--- src/rtl/clint_ctrl_if.sv ---
// Bundle between the execute stage, the CSR file and the clint trap sequencer.
// The slave side is the controller; the master side drives the pipeline/CSR views.
interface clint_ctrl_if #(
   parameter int CPU_WIDTH      = 32,
   parameter int CSR_ADDR_WIDTH = 12
);
   logic [CPU_WIDTH-1:0]      inst_i;
   logic [CPU_WIDTH-1:0]      inst_addr_i;
   logic                      jump_flag_i;
   logic [CPU_WIDTH-1:0]      jump_addr_i;
   logic                      irq_i;
   logic [CPU_WIDTH-1:0]      csr_mtvec_i;
   logic [CPU_WIDTH-1:0]      csr_mepc_i;
   logic [CPU_WIDTH-1:0]      csr_mstatus_i;
   logic                      clint_csr_wr_en_o;
   logic [CSR_ADDR_WIDTH-1:0] clint_csr_wr_addr_o;
   logic [CPU_WIDTH-1:0]      clint_csr_wr_data_o;
   logic                      hold_flag_o;
   logic                      int_assert_o;
   logic [CPU_WIDTH-1:0]      int_addr_o;

   modport master (
      output inst_i,
      output inst_addr_i,
      output jump_flag_i,
      output jump_addr_i,
      output irq_i,
      output csr_mtvec_i,
      output csr_mepc_i,
      output csr_mstatus_i,
      input  clint_csr_wr_en_o,
      input  clint_csr_wr_addr_o,
      input  clint_csr_wr_data_o,
      input  hold_flag_o,
      input  int_assert_o,
      input  int_addr_o
   );

   modport slave (
      input  inst_i,
      input  inst_addr_i,
      input  jump_flag_i,
      input  jump_addr_i,
      input  irq_i,
      input  csr_mtvec_i,
      input  csr_mepc_i,
      input  csr_mstatus_i,
      output clint_csr_wr_en_o,
      output clint_csr_wr_addr_o,
      output clint_csr_wr_data_o,
      output hold_flag_o,
      output int_assert_o,
      output int_addr_o
   );
endinterface

--- src/rtl/clint_ctrl.sv ---
// Core-local trap sequencer: detects ECALL/EBREAK/MRET/timer irq in execute,
// writes mepc/mstatus/mcause one per cycle, stalls, then redirects the PC.
module clint_ctrl #(
   parameter int CPU_WIDTH      = 32,
   parameter int CSR_ADDR_WIDTH = 12
) (
   input  logic       clk,
   input  logic       rst_n,
   clint_ctrl_if.slave bus
);

   localparam logic [CSR_ADDR_WIDTH-1:0] A_MSTATUS =
      CSR_ADDR_WIDTH'(12'h300);
   localparam logic [CSR_ADDR_WIDTH-1:0] A_MEPC =
      CSR_ADDR_WIDTH'(12'h341);
   localparam logic [CSR_ADDR_WIDTH-1:0] A_MCAUSE =
      CSR_ADDR_WIDTH'(12'h342);

   localparam logic [CPU_WIDTH-1:0] I_ECALL =
      CPU_WIDTH'(32'h0000_0073);
   localparam logic [CPU_WIDTH-1:0] I_EBREAK =
      CPU_WIDTH'(32'h0010_0073);
   localparam logic [CPU_WIDTH-1:0] I_MRET =
      CPU_WIDTH'(32'h3020_0073);

   localparam logic [CPU_WIDTH-1:0] C_ECALL =
      CPU_WIDTH'(32'd11);
   localparam logic [CPU_WIDTH-1:0] C_EBREAK =
      CPU_WIDTH'(32'd3);
   localparam logic [CPU_WIDTH-1:0] C_TIMER =
      CPU_WIDTH'(32'h8000_0007);

   typedef enum logic [2:0] {
      IDLE,
      W_MEPC,
      W_MSTATUS,
      W_MCAUSE,
      ASSERT,
      R_MSTATUS,
      R_ASSERT
   } state_t;

   state_t               state;
   state_t               state_d;
   logic [CPU_WIDTH-1:0] epc_q;
   logic [CPU_WIDTH-1:0] epc_d;
   logic [CPU_WIDTH-1:0] cause_q;
   logic [CPU_WIDTH-1:0] cause_d;

   logic                 is_ecall;
   logic                 is_ebreak;
   logic                 is_mret;
   logic                 irq_ev;
   logic                 idle;
   logic                 event_det;
   logic [CPU_WIDTH-1:0] ms_trap;
   logic [CPU_WIDTH-1:0] ms_mret;
   logic [CPU_WIDTH-1:0] irq_epc;

   always_comb begin
      is_ecall  = (bus.inst_i == I_ECALL);
      is_ebreak = (bus.inst_i == I_EBREAK);
      is_mret   = (bus.inst_i == I_MRET);
      // irq only wins when no instruction event is present
      irq_ev    = bus.irq_i & bus.csr_mstatus_i[3]
                & ~is_ecall & ~is_ebreak & ~is_mret;
      idle      = (state == IDLE);
      event_det = rst_n & idle
                & (is_ecall | is_ebreak | is_mret | irq_ev);
      irq_epc   = bus.jump_flag_i ? bus.jump_addr_i
                                  : bus.inst_addr_i;
   end

   always_comb begin
      ms_trap    = bus.csr_mstatus_i;
      ms_trap[7] = bus.csr_mstatus_i[3];
      ms_trap[3] = 1'b0;
      ms_mret    = bus.csr_mstatus_i;
      ms_mret[3] = bus.csr_mstatus_i[7];
      ms_mret[7] = 1'b1;
   end

   always_comb begin
      state_d = state;
      epc_d   = epc_q;
      cause_d = cause_q;
      unique case (state)
         IDLE: begin
            if (event_det) begin
               unique case (1'b1)
                  is_ecall: begin
                     state_d = W_MEPC;
                     epc_d   = bus.inst_addr_i;
                     cause_d = C_ECALL;
                  end
                  is_ebreak: begin
                     state_d = W_MEPC;
                     epc_d   = bus.inst_addr_i;
                     cause_d = C_EBREAK;
                  end
                  is_mret: begin
                     state_d = R_MSTATUS;
                  end
                  irq_ev: begin
                     state_d = W_MEPC;
                     epc_d   = irq_epc;
                     cause_d = C_TIMER;
                  end
                  default: ;
               endcase
            end
         end
         W_MEPC:    state_d = W_MSTATUS;
         W_MSTATUS: state_d = W_MCAUSE;
         W_MCAUSE:  state_d = ASSERT;
         ASSERT:    state_d = IDLE;
         R_MSTATUS: state_d = R_ASSERT;
         R_ASSERT:  state_d = IDLE;
         default:   state_d = IDLE;
      endcase
   end

   always_ff @(posedge clk or negedge rst_n) begin
      if (!rst_n) begin
         state   <= IDLE;
         epc_q   <= '0;
         cause_q <= '0;
      end else begin
         state   <= state_d;
         epc_q   <= epc_d;
         cause_q <= cause_d;
      end
   end

   always_comb begin
      bus.clint_csr_wr_en_o   = 1'b0;
      bus.clint_csr_wr_addr_o = '0;
      bus.clint_csr_wr_data_o = '0;
      bus.int_assert_o        = 1'b0;
      bus.int_addr_o          = '0;
      bus.hold_flag_o         = ~idle | event_det;
      unique case (state)
         W_MEPC: begin
            bus.clint_csr_wr_en_o   = 1'b1;
            bus.clint_csr_wr_addr_o = A_MEPC;
            bus.clint_csr_wr_data_o = epc_q;
         end
         W_MSTATUS: begin
            bus.clint_csr_wr_en_o   = 1'b1;
            bus.clint_csr_wr_addr_o = A_MSTATUS;
            bus.clint_csr_wr_data_o = ms_trap;
         end
         W_MCAUSE: begin
            bus.clint_csr_wr_en_o   = 1'b1;
            bus.clint_csr_wr_addr_o = A_MCAUSE;
            bus.clint_csr_wr_data_o = cause_q;
         end
         ASSERT: begin
            bus.int_assert_o = 1'b1;
            bus.int_addr_o   = bus.csr_mtvec_i;
         end
         R_MSTATUS: begin
            bus.clint_csr_wr_en_o   = 1'b1;
            bus.clint_csr_wr_addr_o = A_MSTATUS;
            bus.clint_csr_wr_data_o = ms_mret;
         end
         R_ASSERT: begin
            bus.int_assert_o = 1'b1;
            bus.int_addr_o   = bus.csr_mepc_i;
         end
         default: ;
      endcase
   end

endmodule

--- src/flat_wrapper.sv ---
// flat-port wrapper written by rule: the top's interface ports become plain ports
module clint_ctrl_flat 
#(
   parameter int CPU_WIDTH      = 32,
   parameter int CSR_ADDR_WIDTH = 12
)
  (clk, rst_n, bus_inst_i, bus_inst_addr_i, bus_jump_flag_i, bus_jump_addr_i, bus_irq_i, bus_csr_mtvec_i, bus_csr_mepc_i, bus_csr_mstatus_i, bus_clint_csr_wr_en_o, bus_clint_csr_wr_addr_o, bus_clint_csr_wr_data_o, bus_hold_flag_o, bus_int_assert_o, bus_int_addr_o);
  clint_ctrl_if #(.CPU_WIDTH(CPU_WIDTH), .CSR_ADDR_WIDTH(CSR_ADDR_WIDTH)) bus_i ();
  input  logic clk;
  input  logic rst_n;
  input wire logic [$bits(bus_i.inst_i)-1:0] bus_inst_i;
  input wire logic [$bits(bus_i.inst_addr_i)-1:0] bus_inst_addr_i;
  input wire logic [$bits(bus_i.jump_flag_i)-1:0] bus_jump_flag_i;
  input wire logic [$bits(bus_i.jump_addr_i)-1:0] bus_jump_addr_i;
  input wire logic [$bits(bus_i.irq_i)-1:0] bus_irq_i;
  input wire logic [$bits(bus_i.csr_mtvec_i)-1:0] bus_csr_mtvec_i;
  input wire logic [$bits(bus_i.csr_mepc_i)-1:0] bus_csr_mepc_i;
  input wire logic [$bits(bus_i.csr_mstatus_i)-1:0] bus_csr_mstatus_i;
  output wire logic [$bits(bus_i.clint_csr_wr_en_o)-1:0] bus_clint_csr_wr_en_o;
  output wire logic [$bits(bus_i.clint_csr_wr_addr_o)-1:0] bus_clint_csr_wr_addr_o;
  output wire logic [$bits(bus_i.clint_csr_wr_data_o)-1:0] bus_clint_csr_wr_data_o;
  output wire logic [$bits(bus_i.hold_flag_o)-1:0] bus_hold_flag_o;
  output wire logic [$bits(bus_i.int_assert_o)-1:0] bus_int_assert_o;
  output wire logic [$bits(bus_i.int_addr_o)-1:0] bus_int_addr_o;
  assign bus_i.inst_i = bus_inst_i;
  assign bus_i.inst_addr_i = bus_inst_addr_i;
  assign bus_i.jump_flag_i = bus_jump_flag_i;
  assign bus_i.jump_addr_i = bus_jump_addr_i;
  assign bus_i.irq_i = bus_irq_i;
  assign bus_i.csr_mtvec_i = bus_csr_mtvec_i;
  assign bus_i.csr_mepc_i = bus_csr_mepc_i;
  assign bus_i.csr_mstatus_i = bus_csr_mstatus_i;
  assign bus_clint_csr_wr_en_o = bus_i.clint_csr_wr_en_o;
  assign bus_clint_csr_wr_addr_o = bus_i.clint_csr_wr_addr_o;
  assign bus_clint_csr_wr_data_o = bus_i.clint_csr_wr_data_o;
  assign bus_hold_flag_o = bus_i.hold_flag_o;
  assign bus_int_assert_o = bus_i.int_assert_o;
  assign bus_int_addr_o = bus_i.int_addr_o;
  clint_ctrl #(.CPU_WIDTH(CPU_WIDTH), .CSR_ADDR_WIDTH(CSR_ADDR_WIDTH)) u_core (.clk(clk), .rst_n(rst_n), .bus(bus_i));
endmodule
--- config.mk ---
export PLATFORM = ihp-sg13g2
export DESIGN_NAME = clint_ctrl_flat
export DESIGN_NICKNAME = d
export VERILOG_FILES = /design/src/rtl/clint_ctrl_if.sv /design/src/rtl/clint_ctrl.sv /design/src/flat_wrapper.sv
export SDC_FILE = /design/constraint.sdc
export NUM_CORES = 1
export LEC_CHECK = 0
export BUFFER_PORTS_ARGS = -buffer_cell sg13g2_buf_4
export CAP_MARGIN = 0
export CORE_UTILIZATION = 45
export DETAILED_ROUTE_END_ITERATION = 8
export PLACE_DENSITY = 0.94
export SLEW_MARGIN = 20
export SYNTH_ARGS = -nofsm -noshare
export SYNTH_HDL_FRONTEND = slang
export SYNTH_SLANG_ARGS = --single-unit
--- constraint.sdc ---
create_clock -name clk -period 3.8 [get_ports clk]
set_input_delay 0.19 -clock clk [delete_from_list [all_inputs] [get_ports clk]]
set_output_delay 0.19 -clock clk [all_outputs]
set_load 0.005 [all_outputs]
--- ihp-sg13g2_excerpts/config.mk ---
# Excerpt of ihp-sg13g2/config.mk
# A value set with ?= is a default, which the design's own settings replace.
export DONT_USE_CELLS += \
sg13g2_lgcp_1 \
sg13g2_sighold \
sg13g2_slgcp_1 \
sg13g2_dfrbp_2
export IO_PLACER_V ?= Metal2
export IO_PLACER_H ?= Metal3
export MIN_ROUTING_LAYER    ?= Metal2
export MAX_ROUTING_LAYER    ?= Metal5
--- ihp-sg13g2_excerpts/tech.lef ---
# Excerpt of ihp-sg13g2/lef/sg13g2_tech.lef
LAYER Metal2
  TYPE ROUTING ;
  DIRECTION VERTICAL ;
  PITCH 0.48 ;
  WIDTH 0.20 ;
END Metal2
LAYER Metal3
  TYPE ROUTING ;
  DIRECTION HORIZONTAL ;
  PITCH 0.42 ;
  WIDTH 0.20 ;
END Metal3
LAYER Metal4
  TYPE ROUTING ;
  DIRECTION VERTICAL ;
  PITCH 0.48 ;
  WIDTH 0.20 ;
END Metal4
LAYER Metal5
  TYPE ROUTING ;
  DIRECTION HORIZONTAL ;
  PITCH 0.42 ;
  WIDTH 0.20 ;
END Metal5
# Excerpt of ihp-sg13g2/lef/sg13g2_stdcell.lef
SITE CoreSite
  CLASS CORE ;
  SIZE 0.48 BY 3.78 ;
END CoreSite
--- ihp-sg13g2_excerpts/setRC.tcl ---
# Excerpt of ihp-sg13g2/setRC.tcl
# kohm/um and pF/um, for estimates until the routed wires are extracted.
set_layer_rc -layer Metal2 -resistance 2.53519E-03 -capacitance 1.69121E-04
set_layer_rc -layer Metal3 -resistance 1.54329E-03 -capacitance 1.82832E-04
set_layer_rc -layer Metal4 -resistance 6.31424E-04 -capacitance 1.66454E-04
set_layer_rc -layer Metal5 -resistance 6.84051E-04 -capacitance 8.57431E-05
set_wire_rc -signal -resistance 2.07259E-03 -capacitance 1.73072E-04
set_wire_rc -clock -resistance 2.48603E-03 -capacitance 1.44812E-04
--- ihp-sg13g2_excerpts/cells.lib ---
/* Excerpt of the cell library that the flow read, with its values unchanged. Cells: for some kinds
   of gate, the type with the most instances after synthesis of the first run. It also covers part
   of the worst setup path after synthesis of the first run. Some of that path's arcs have their
   delay table, with only the index points near the path's slews and loads. Of an arc's conditions,
   only those that set its delay on the path are kept. Other cells, attributes and tables are
   omitted. */
/* ihp-sg13g2/lib/sg13g2_stdcell_typ_1p20V_25C.lib */
library (sg13g2_stdcell_typ_1p20V_25C) {
  delay_model : table_lookup;
  capacitive_load_unit (1,pf);
  leakage_power_unit : "1pW";
  time_unit : "1ns";
  voltage_unit : "1V";
  nom_temperature : 25;
  nom_voltage : 1.2;
  operating_conditions (sg13g2_stdcell_typ_1p20V_25C) {
    process : 1;
    temperature : 25;
    voltage : 1.2;
  }
  lu_table_template (TIMING_DELAY_7x7ds1) {
    variable_1 : input_net_transition;
    variable_2 : total_output_net_capacitance;
  }
  cell (sg13g2_a21oi_1) {
    area : 9.072;
    cell_leakage_power : 114.477;
    pin (Y) {
      direction : "output";
      function : "!((A1*A2)+B1)";
      max_capacitance : 0.3;
    }
    pin (A1) {
      direction : "input";
      capacitance : 0.00301392;
    }
    pin (A2) {
      direction : "input";
      capacitance : 0.00304949;
    }
    pin (B1) {
      direction : "input";
      capacitance : 0.00287829;
    }
  }
  cell (sg13g2_buf_16) {
    area : 45.36;
    pin (X) {
      direction : "output";
      function : "A";
      max_capacitance : 4.8;
      timing () {
        related_pin : "A";
        timing_sense : positive_unate;
        timing_type : combinational;
        cell_rise (TIMING_DELAY_7x7ds1) {
          index_1 ("0.0186, 0.0966, 0.174");
          index_2 ("0.001, 0.3744");
          values ( \
            "0.0559696, 0.129942", \
            "0.09361, 0.168776", \
            "0.118026, 0.195208" \
          );
        }
      }
    }
    pin (A) {
      direction : "input";
      capacitance : 0.0170499;
    }
  }
  cell (sg13g2_buf_8) {
    area : 23.5872;
    pin (X) {
      direction : "output";
      function : "A";
      max_capacitance : 2.4;
      timing () {
        related_pin : "A";
        timing_sense : positive_unate;
        timing_type : combinational;
        cell_rise (TIMING_DELAY_7x7ds1) {
          index_1 ("0.0186, 0.0966");
          index_2 ("0.001, 0.1872, 0.312");
          values ( \
            "0.0558704, 0.128711, 0.172578", \
            "0.0936785, 0.167695, 0.211413" \
          );
        }
      }
    }
    pin (A) {
      direction : "input";
      capacitance : 0.00856578;
    }
  }
  cell (sg13g2_dfrbpq_1) {
    area : 48.9888;
    cell_leakage_power : 510.516;
    pin (Q) {
      direction : "output";
      function : "IQ";
      max_capacitance : 0.3;
    }
    pin (CLK) {
      direction : "input";
      capacitance : 0.00276968;
    }
    pin (D) {
      direction : "input";
      capacitance : 0.00141962;
    }
    pin (RESET_B) {
      direction : "input";
      capacitance : 0.00508666;
    }
    ff (IQ,IQN) {
      clear : "RESET_B'";
      clocked_on : "CLK";
      next_state : "D";
    }
  }
  cell (sg13g2_inv_1) {
    area : 5.4432;
    cell_leakage_power : 63.0032;
    pin (Y) {
      direction : "output";
      function : "!(A)";
      max_capacitance : 0.3;
    }
    pin (A) {
      direction : "input";
      capacitance : 0.00286745;
    }
  }
  cell (sg13g2_mux2_1) {
    area : 18.144;
    cell_leakage_power : 246.339;
    pin (X) {
      direction : "output";
      function : "(!S*A0)+(S*A1)";
      max_capacitance : 0.3;
      timing () {
        related_pin : "S";
        timing_sense : negative_unate;
        timing_type : combinational;
        when : "(A0 * !A1)";
        cell_fall (TIMING_DELAY_7x7ds1) {
          index_1 ("0.0186, 0.0966");
          index_2 ("0.001, 0.0234, 0.039");
          values ( \
            "0.138607, 0.204684, 0.240811", \
            "0.171992, 0.237997, 0.274246" \
          );
        }
      }
    }
    pin (A0) {
      direction : "input";
      capacitance : 0.00278055;
    }
    pin (A1) {
      direction : "input";
      capacitance : 0.00288461;
    }
    pin (S) {
      direction : "input";
      capacitance : 0.00505031;
    }
  }
  cell (sg13g2_nand2_1) {
    area : 7.2576;
    cell_leakage_power : 81.2456;
    pin (Y) {
      direction : "output";
      function : "!(A*B)";
      max_capacitance : 0.3;
    }
    pin (A) {
      direction : "input";
      capacitance : 0.00288593;
    }
    pin (B) {
      direction : "input";
      capacitance : 0.00297812;
    }
  }
  cell (sg13g2_nand2b_2) {
    area : 14.5152;
    pin (Y) {
      direction : "output";
      function : "!(!A_N*B)";
      max_capacitance : 0.6;
      timing () {
        related_pin : "B";
        timing_sense : negative_unate;
        timing_type : combinational;
        cell_rise (TIMING_DELAY_7x7ds1) {
          index_1 ("0.174, 0.3294, 0.6408");
          index_2 ("0.001, 0.0468, 0.078");
          values ( \
            "0.0476274, 0.162803, 0.213004", \
            "0.0583071, 0.215122, 0.278341", \
            "0.0696699, 0.29076, 0.37596" \
          );
        }
      }
    }
    pin (A_N) {
      direction : "input";
      capacitance : 0.00219968;
    }
    pin (B) {
      direction : "input";
      capacitance : 0.00561566;
    }
  }
  cell (sg13g2_nand4_1) {
    area : 10.8864;
    pin (Y) {
      direction : "output";
      function : "!(A*B*C*D)";
      max_capacitance : 0.3;
      timing () {
        related_pin : "B";
        timing_sense : negative_unate;
        timing_type : combinational;
        cell_fall (TIMING_DELAY_7x7ds1) {
          index_1 ("0.0966, 0.174, 0.3294");
          index_2 ("0.001, 0.0234");
          values ( \
            "0.0971045, 0.281225", \
            "0.115536, 0.311595", \
            "0.142168, 0.366828" \
          );
        }
      }
      timing () {
        related_pin : "C";
        timing_sense : negative_unate;
        timing_type : combinational;
        cell_fall (TIMING_DELAY_7x7ds1) {
          index_1 ("0.0186, 0.0966");
          index_2 ("0.001, 0.0234");
          values ( \
            "0.0791897, 0.257114", \
            "0.10484, 0.287102" \
          );
        }
      }
    }
    pin (A) {
      direction : "input";
      capacitance : 0.00287103;
    }
    pin (B) {
      direction : "input";
      capacitance : 0.00301034;
    }
    pin (C) {
      direction : "input";
      capacitance : 0.00302907;
    }
    pin (D) {
      direction : "input";
      capacitance : 0.00299934;
    }
  }
  cell (sg13g2_nor4_2) {
    area : 21.7728;
    pin (Y) {
      direction : "output";
      function : "!(A+B+C+D)";
      max_capacitance : 0.6;
      timing () {
        related_pin : "A";
        timing_sense : negative_unate;
        timing_type : combinational;
        cell_rise (TIMING_DELAY_7x7ds1) {
          index_1 ("0.0186, 0.0966");
          index_2 ("0.001, 0.0468");
          values ( \
            "0.111204, 0.386114", \
            "0.13666, 0.41212" \
          );
        }
      }
    }
    pin (A) {
      direction : "input";
      capacitance : 0.00575888;
    }
    pin (B) {
      direction : "input";
      capacitance : 0.00571716;
    }
    pin (C) {
      direction : "input";
      capacitance : 0.00567206;
    }
    pin (D) {
      direction : "input";
      capacitance : 0.00553397;
    }
  }
}
Use of the excerpt's cells after synthesis of the first run

Instances and area:

| library cell                  | number | total area (um^2) |
|---|---|---|
| nand2_1                       | 71     | 515.3 |
| mux2_1                        | 68     | 1233.8 |
| dfrbpq_1                      | 38     | 1861.6 |
| inv_1                         | 34     | 185.1 |
| a21oi_1                       | 33     | 299.4 |
| nand4_1                       | 5      | 54.4 |
| buf_16                        | 3      | 136.1 |
| buf_8                         | 1      | 23.6 |
| nor4_2                        | 1      | 21.8 |
| nand2b_2                      | 1      | 14.5 |
| types not in the excerpt (19) | 110    | 1038.4 |
| all cells                     | 365    | 5383.9 |

Slew, load and delay along the worst setup path after synthesis of the first run

Ideal clock, no wire load.

Kind: input to register
Arrival at the input port: 0.1900 ns

Arc by arc:

| library cell | pins   | edge in and out | input slew (ns) | fanout | load capacitance (pF) | arc delay (ns) | arrival at the output (ns) |
|---|---|---|---|---|---|---|---|
| nor4_2       | A -> Y | fall -> rise    | 0.0000          | 1      | 0.0031                | 0.1180         | 0.3080 |
| nand4_1      | C -> Y | rise -> fall    | 0.0888          | 2      | 0.0088                | 0.1653         | 0.4733 |
| nor3_2       | B -> Y | fall -> rise    | 0.1350          | 3      | 0.0120                | 0.1483         | 0.6216 |
| nand4_1      | B -> Y | rise -> fall    | 0.1217          | 4      | 0.0147                | 0.2178         | 0.8393 |
| nand2b_2     | B -> Y | fall -> rise    | 0.1990          | 1      | 0.0087                | 0.0699         | 0.9092 |
| buf_8        | A -> X | rise -> rise    | 0.0586          | 6      | 0.0673                | 0.1014         | 1.0106 |
| buf_16       | A -> X | rise -> rise    | 0.0478          | 10     | 0.0510                | 0.0800         | 1.0906 |
| mux2_1       | S -> X | rise -> fall    | 0.0278          | 1      | 0.0014                | 0.1438         | 1.2344 |

Data arrival time: 1.2344 ns
Required time: 3.6782 ns
Path slack: 2.4438 ns

==> flow_metrics.tcl, run 1 <==
set metrics [dict create \
    grt_first_pass_wirelength_um 29500 \
    overflow 0 \
    post_drt_via_cell_ratio 5.51 \
    drc 0 \
    cp_cell_sequence "buf_1, and2_1, a21o_1, buf_1, buf_1, buf_1, a22oi_1, inv_1, buf_4" \
    rows 28 \
    status "finished, final reports clean" \
    critPathTopFamily "buffers and inverters" \
    end_kind "primary output" \
    numCtsBuffers 9 \
    dpl_cell_area_um2 9170 \
    finalHoldViolCount 0 \
    seqPwrFrac_pct 40.6 \
    ant_nets 0 \
    synth_area_um2 5390 \
    clkPwrFrac_pct 8.1 \
    maxSlewViolCount 0 \
    rsz0062_at_grt "false" \
    drt_wl_total_um 20300 \
    syn_area_per_cell_um2 14.8 \
    power_density_nw_per_um2 231 \
    swShare_pct 30.3 \
    rrSetupSlack_ps 1970 \
    gp_congestion 0.672 \
    crit_top_cell "buf_1" \
    vias 3580 \
    track_usage_pct 12.9 \
    yosysMostFrequentCell "nand2_1" \
    die_area_um2 20800 \
    period_minus_slack_ps 2170 \
    path_buf_inv 6 \
    p_leak_nw 237 \
    post-dp-hpwl_um 18400 \
    synth_seq_cells 38 \
    startpoint_type "flip-flop" \
    comb_power_share_pct 51.3 \
    grt_pass1_vias 3568 \
    antenna_found_initial 0 \
    cts-root-buf "buf_4" \
    finalPower_mw 2.15 \
    cp_slowest_cell "dfrbpq_1" \
    synthFlopType "dfrbpq_1" \
    clock-sinks 38 \
    max_freq_mhz 460 \
    synth.distinct_cells 29 \
    tightest_slew_ps 237 \
    boundaryPins 275 \
    n_antenna_cell 0 \
    insertion_delay_ps 220 \
    clockBufferDepth 2 \
    post-route-period-util_pct 57.2 \
    vdd.ir_drop.worst_uv 3150 \
    area_growth_pct 73.0 \
    critPathArrivalTime_ps 1980 \
    htreeDepth 3 \
    critPathKind "reg -> out" \
    synth_area_leader_cell "dfrbpq_1" \
    slew-limit-headroom_pct 90.5 \
    finalSetupViolCount 0 \
    syn_inst 365 \
    clkTransAtPathRegs_ps 40 \
    hold_path_class "in -> reg" \
    finalNonFillerCells 650 \
    cpPeakStageDelay_ps 250 \
    die_x_um 144 \
    grt_max_degree 9 \
    seq_area_frac_synth_pct 34.6 \
    cts.repair.resized 0 \
    cts_setup_buffers 0 \
    yosysWarnings 1 \
    cts_hold_buf 0 \
    p_sw_uw 652 \
    fin_setup_tns_ps 0 \
    die_h_um 144 \
    drv_fanout 0 \
    finalWorstSetupSlack_ps 1630 \
    synth_top_cells_by_area "dfrbpq_1, mux2_1, nand2_1, a22oi_1, a21oi_1" \
    portBuffers 267 \
    cp_max_fo 8 \
    initial_core_util_pct 46.7 \
    dpl_worst_slack_ps 1840 \
    wl_per_cell_um 31.2 \
    clock_skew_ps 3.28 \
    p_int_mw 1.50 \
    cp.required_ps 3610 \
    fillCellCount 476 \
    initialDrtViolationCount 220 \
    tap_cells 0 \
    final_nets 846 \
    fin_util_pct 80.8 \
    hold_ws_ps 140 \
    place_inst 639 \
    synthTopCellsByCount "nand2_1, mux2_1, dfrbpq_1" \
    max_cap_violations 0 \
    drive_gt1_share_pct 43.4 \
    core-area_um2 11500 \
    firstDrtPassIters 4 \
    final_cell_area_um2 9320 \
    synth_top_area_share_pct 34.6 \
    tritoncts "done" \
]
==> routing by layer <==
layer	wire length (um)	GRT usage, %	up-vias
Metal5	0	0	-
Metal4	541	0.175	0
Metal3	9640	21.1	103
Metal2	10100	31.5	1638
Metal1	-	-	1839
==> area by class of cell <==
cell class	count	area [um2]	area share, %
tie	7	50.8	0.545
timing repair buffer	304	4140	44.5
inverter	34	185	1.99
multi-input combinational	256	2930	31.5
clock inverter	2	10.9	0.117
clock buffer	9	131	1.40
sequential	38	1860	20.0
==> final timing paths <==
path,to,cells past startpoint,startpoint
setup reg to reg,u_core.epc_q[16],8,u_core.state[2]
hold reg to reg,u_core.epc_q[0],1,u_core.epc_q[0]
setup / recovery,bus_clint_csr_wr_data_o[9],9,u_core.state[2]
min in group asynchronous,u_core.epc_q[20],1,rst_n
hold / removal,u_core.cause_q[3],2,bus_inst_i[20]
max in group asynchronous,u_core.epc_q[5],3,rst_n
==> cells by family (layout without fill, tap and decap cells) <==
logic type      after synthesis  count (layout)  synth area share, %
compound gates               78              78                 14.4
buf+inv                      70             349                 10.9
flops                        38              38                 34.6
mux                          68              68                 22.9
other cells                   1               7                0.135
simple gates                110             110                 17.1
==> state kept, by name (all words and copies together) (netlist names) <==
| signal | flops |
|---|---|
| u_core.epc_q | 32 |
| u_core.state | 3 |
| u_core.cause_q | 3 |
==> power by group through the flow <==
stage	clock network [mW]	logic, mW	registers [mW]
3_5_place_dp	0	1.10	0.876
5_1_grt	0.190	1.20	0.888
4_1_cts	0.176	1.10	0.874
6_report	0.175	1.10	0.873
3_3_place_gp	0	1.05	0.870
2_1_floorplan	0	0.528	0.842
==> cell usage in the layout, fill, tap and decap left out, types with 2 or more instances in the layout <==
master | Yosys | routed
a21o_1 | 2 | 2
a21oi_1 | 33 | 33
a22oi_1 | 32 | 32
and2_1 | 6 | 6
buf_1 | 28 | 37
buf_4 | 0 | 276
dfrbpq_1 | 38 | 38
inv_1 | 34 | 36
mux2_1 | 68 | 68
nand2_1 | 71 | 71
nand3_1 | 3 | 3
nand4_1 | 5 | 5
nor2_1 | 4 | 4
nor2b_1 | 6 | 6
nor3_2 | 2 | 2
nor4_1 | 4 | 4
o21ai_1 | 10 | 10
or2_1 | 2 | 2
tielo | 1 | 7
(Power assumes the default switching activity.)
==> inputs of run 2 (changes only) <==
--- a/config.mk
+++ b/config.mk
@@ -7,9 +7,9 @@
 export LEC_CHECK = 0
 export BUFFER_PORTS_ARGS = -buffer_cell sg13g2_buf_4
 export CAP_MARGIN = 0
-export CORE_UTILIZATION = 45
+export CORE_UTILIZATION = 38
 export DETAILED_ROUTE_END_ITERATION = 8
-export PLACE_DENSITY = 0.94
+export PLACE_DENSITY = 0.85
 export SLEW_MARGIN = 20
 export SYNTH_ARGS = -nofsm -noshare
 export SYNTH_HDL_FRONTEND = slang
==> constraint.sdc (replaced) <==
create_clock -name clk -period 1.85 [get_ports clk]
set_input_delay 0.0925 -clock clk [delete_from_list [all_inputs] [get_ports clk]]
set_output_delay 0.0925 -clock clk [all_outputs]
set_load 0.005 [all_outputs]
==> run 2 against run 1 <==
Net effect: sequential power rose by 110%; combinational power up 100%; register-to-register slack worse by 1500 ps; largest cell class unchanged; highest routed layer unchanged.
==> flow_metrics.tcl, run 2 (synthesis results as in run 1) <==
set metrics [dict create \
    final_cell_mix "buf_4, nand2_1, mux2_1" \
    die_h_um 154 \
    end_kind "primary output" \
    reg_top3 "u_core.epc_q x32, u_core.cause_q x3, u_core.state x3" \
    cts_hold_buf 0 \
    vdd.ir_drop.worst_uv 10100 \
    post-route-period-util_pct 91.5 \
    post_drt_via_cell_ratio 5.29 \
    dpl_cell_area_um2 9230 \
    ant_nets 0 \
    htreeDepth 3 \
    area_growth_pct 74.1 \
    clock_skew_ps 6.09 \
    die_area_um2 23700 \
    fin_util_pct 67.5 \
    finalSetupViolCount 0 \
    final_nets 854 \
    antenna_found_initial 0 \
    cp_max_fo 8 \
    initialDrtViolationCount 173 \
    overflow 0 \
    r2r-end "u_core.epc_q[15]" \
    finalWorstSetupSlack_ps 158 \
    initial_core_util_pct 38.8 \
    grt_first_pass_wirelength_um 27500 \
    cp.required_ps 1760 \
    gp_congestion 0.604 \
    grt_pass1_vias 3624 \
    final_cell_area_um2 9370 \
    boundaryPins 275 \
    max_freq_mhz 591 \
    status "finished, final reports clean" \
    clock-sinks 38 \
    place_inst 647 \
    final_common_cell "buf_4" \
    largest_register_ffs 32 \
    core-area_um2 13900 \
    crit_path_end "bus_clint_csr_wr_data_o[15]" \
    period_minus_slack_ps 1690 \
    fillCellCount 651 \
    fin_setup_tns_ps 0 \
    tightest_slew_ps 278 \
    die_x_um 154 \
    rsz0062_at_grt "false" \
    firstDrtPassIters 4 \
    rows 31 \
    crit_start "u_core.state[0]" \
    max_cap_violations 0 \
    tap_cells 0 \
    vias 3481 \
    hold_path_class "in -> reg" \
    insertion_delay_ps 220 \
    top_register "u_core.epc_q" \
    drc 0 \
    maxSlewViolCount 0 \
    wl_per_cell_um 28.6 \
    grt_max_degree 9 \
    track_usage_pct 10.4 \
    power_density_nw_per_um2 468 \
    cts.repair.resized 0 \
    clkTransAtPathRegs_ps 40 \
    drive_gt1_share_pct 42.9 \
    p_leak_nw 383 \
    rr_startpoint "u_core.state[2]" \
    drt_wl_total_um 18800 \
    post-dp-hpwl_um 17000 \
    cts-root-buf "buf_4" \
    drv_fanout 0 \
    clockBufferDepth 2 \
    numCtsBuffers 9 \
    tritoncts "done" \
    critPathArrivalTime_ps 1600 \
    critPathKind "reg -> out" \
    portBuffers 267 \
    finalNonFillerCells 658 \
    finalHoldViolCount 0 \
    slew-limit-headroom_pct 88.9 \
    n_antenna_cell 0 \
    startpoint_type "flip-flop" \
    worst-r2r-cell-count 6 \
    dpl_worst_slack_ps 213 \
    cts_setup_buffers 0 \
    rrSetupSlack_ps 480 \
]
==> run 2: how the worst min path moves through the flow <==
| stage | from | end | slack, ps | cells after the start |
|---|---|---|---|---|
| detailed placement | bus_inst_i[20] | u_core.cause_q[3] | 270 | 2 |
| global placement | bus_inst_i[20] | u_core.cause_q[3] | 260 | 2 |
| floorplan | bus_inst_i[20] | u_core.cause_q[3] | 170 | 1 |
| global route | bus_inst_i[20] | u_core.cause_q[3] | 30 | 2 |
| finish | bus_inst_i[20] | u_core.cause_q[3] | 50 | 2 |
| CTS | bus_inst_i[20] | u_core.cause_q[3] | 40 | 2 |
==> run 2: layout make-up <==
| cell class | count | area (um2) | area share (%) |
|---|---|---|---|
| clock inverter | 2 | 10.9 | 0.116 |
| multi-input combinational | 256 | 2930 | 31.3 |
| timing repair buffer | 312 | 4200 | 44.8 |
| tie | 7 | 50.8 | 0.542 |
| clock buffer | 9 | 131 | 1.39 |
| sequential | 38 | 1860 | 19.9 |
| inverter | 34 | 185 | 1.97 |
==> run 2: per-layer routing <==
| metal | vias up | GRT usage (%) | routed length (um) |
|---|---|---|---|
| Metal2 | 1575 | 25.8 | 9990 |
| Metal5 | - | 0 | 0 |
| Metal4 | 0 | 0 | 223 |
| Metal1 | 1855 | - | - |
| Metal3 | 51 | 16.8 | 8580 |
==> run 2: power by group <==
| part | total [mW] | internal, mW | switching (mW) |
|---|---|---|---|
| Combinational | 2.24 | 1.29 | 0.950 |
| Clock | 0.360 | 0.181 | 0.178 |
| Sequential | 1.79 | 1.63 | 0.162 |
==> run 2: metrics by stage <==
stage | hold slack, ps | power, mW
after floorplan | 174 | 2.81
after global placement | 261 | 3.97
after detailed placement | 275 | 4.05
after CTS | 40.0 | 4.41
after global routing | 31.0 | 4.66
final | 45.9 | 4.39
==> run 2: critical path, cell delays in order (launching register included) <==
cell	delay, ps
dfrbpq_1	240
nor2b_1	190
and2_1	180
a21o_1	210
buf_1	150
buf_1	170
a22oi_1	100
inv_1	50
buf_4	90
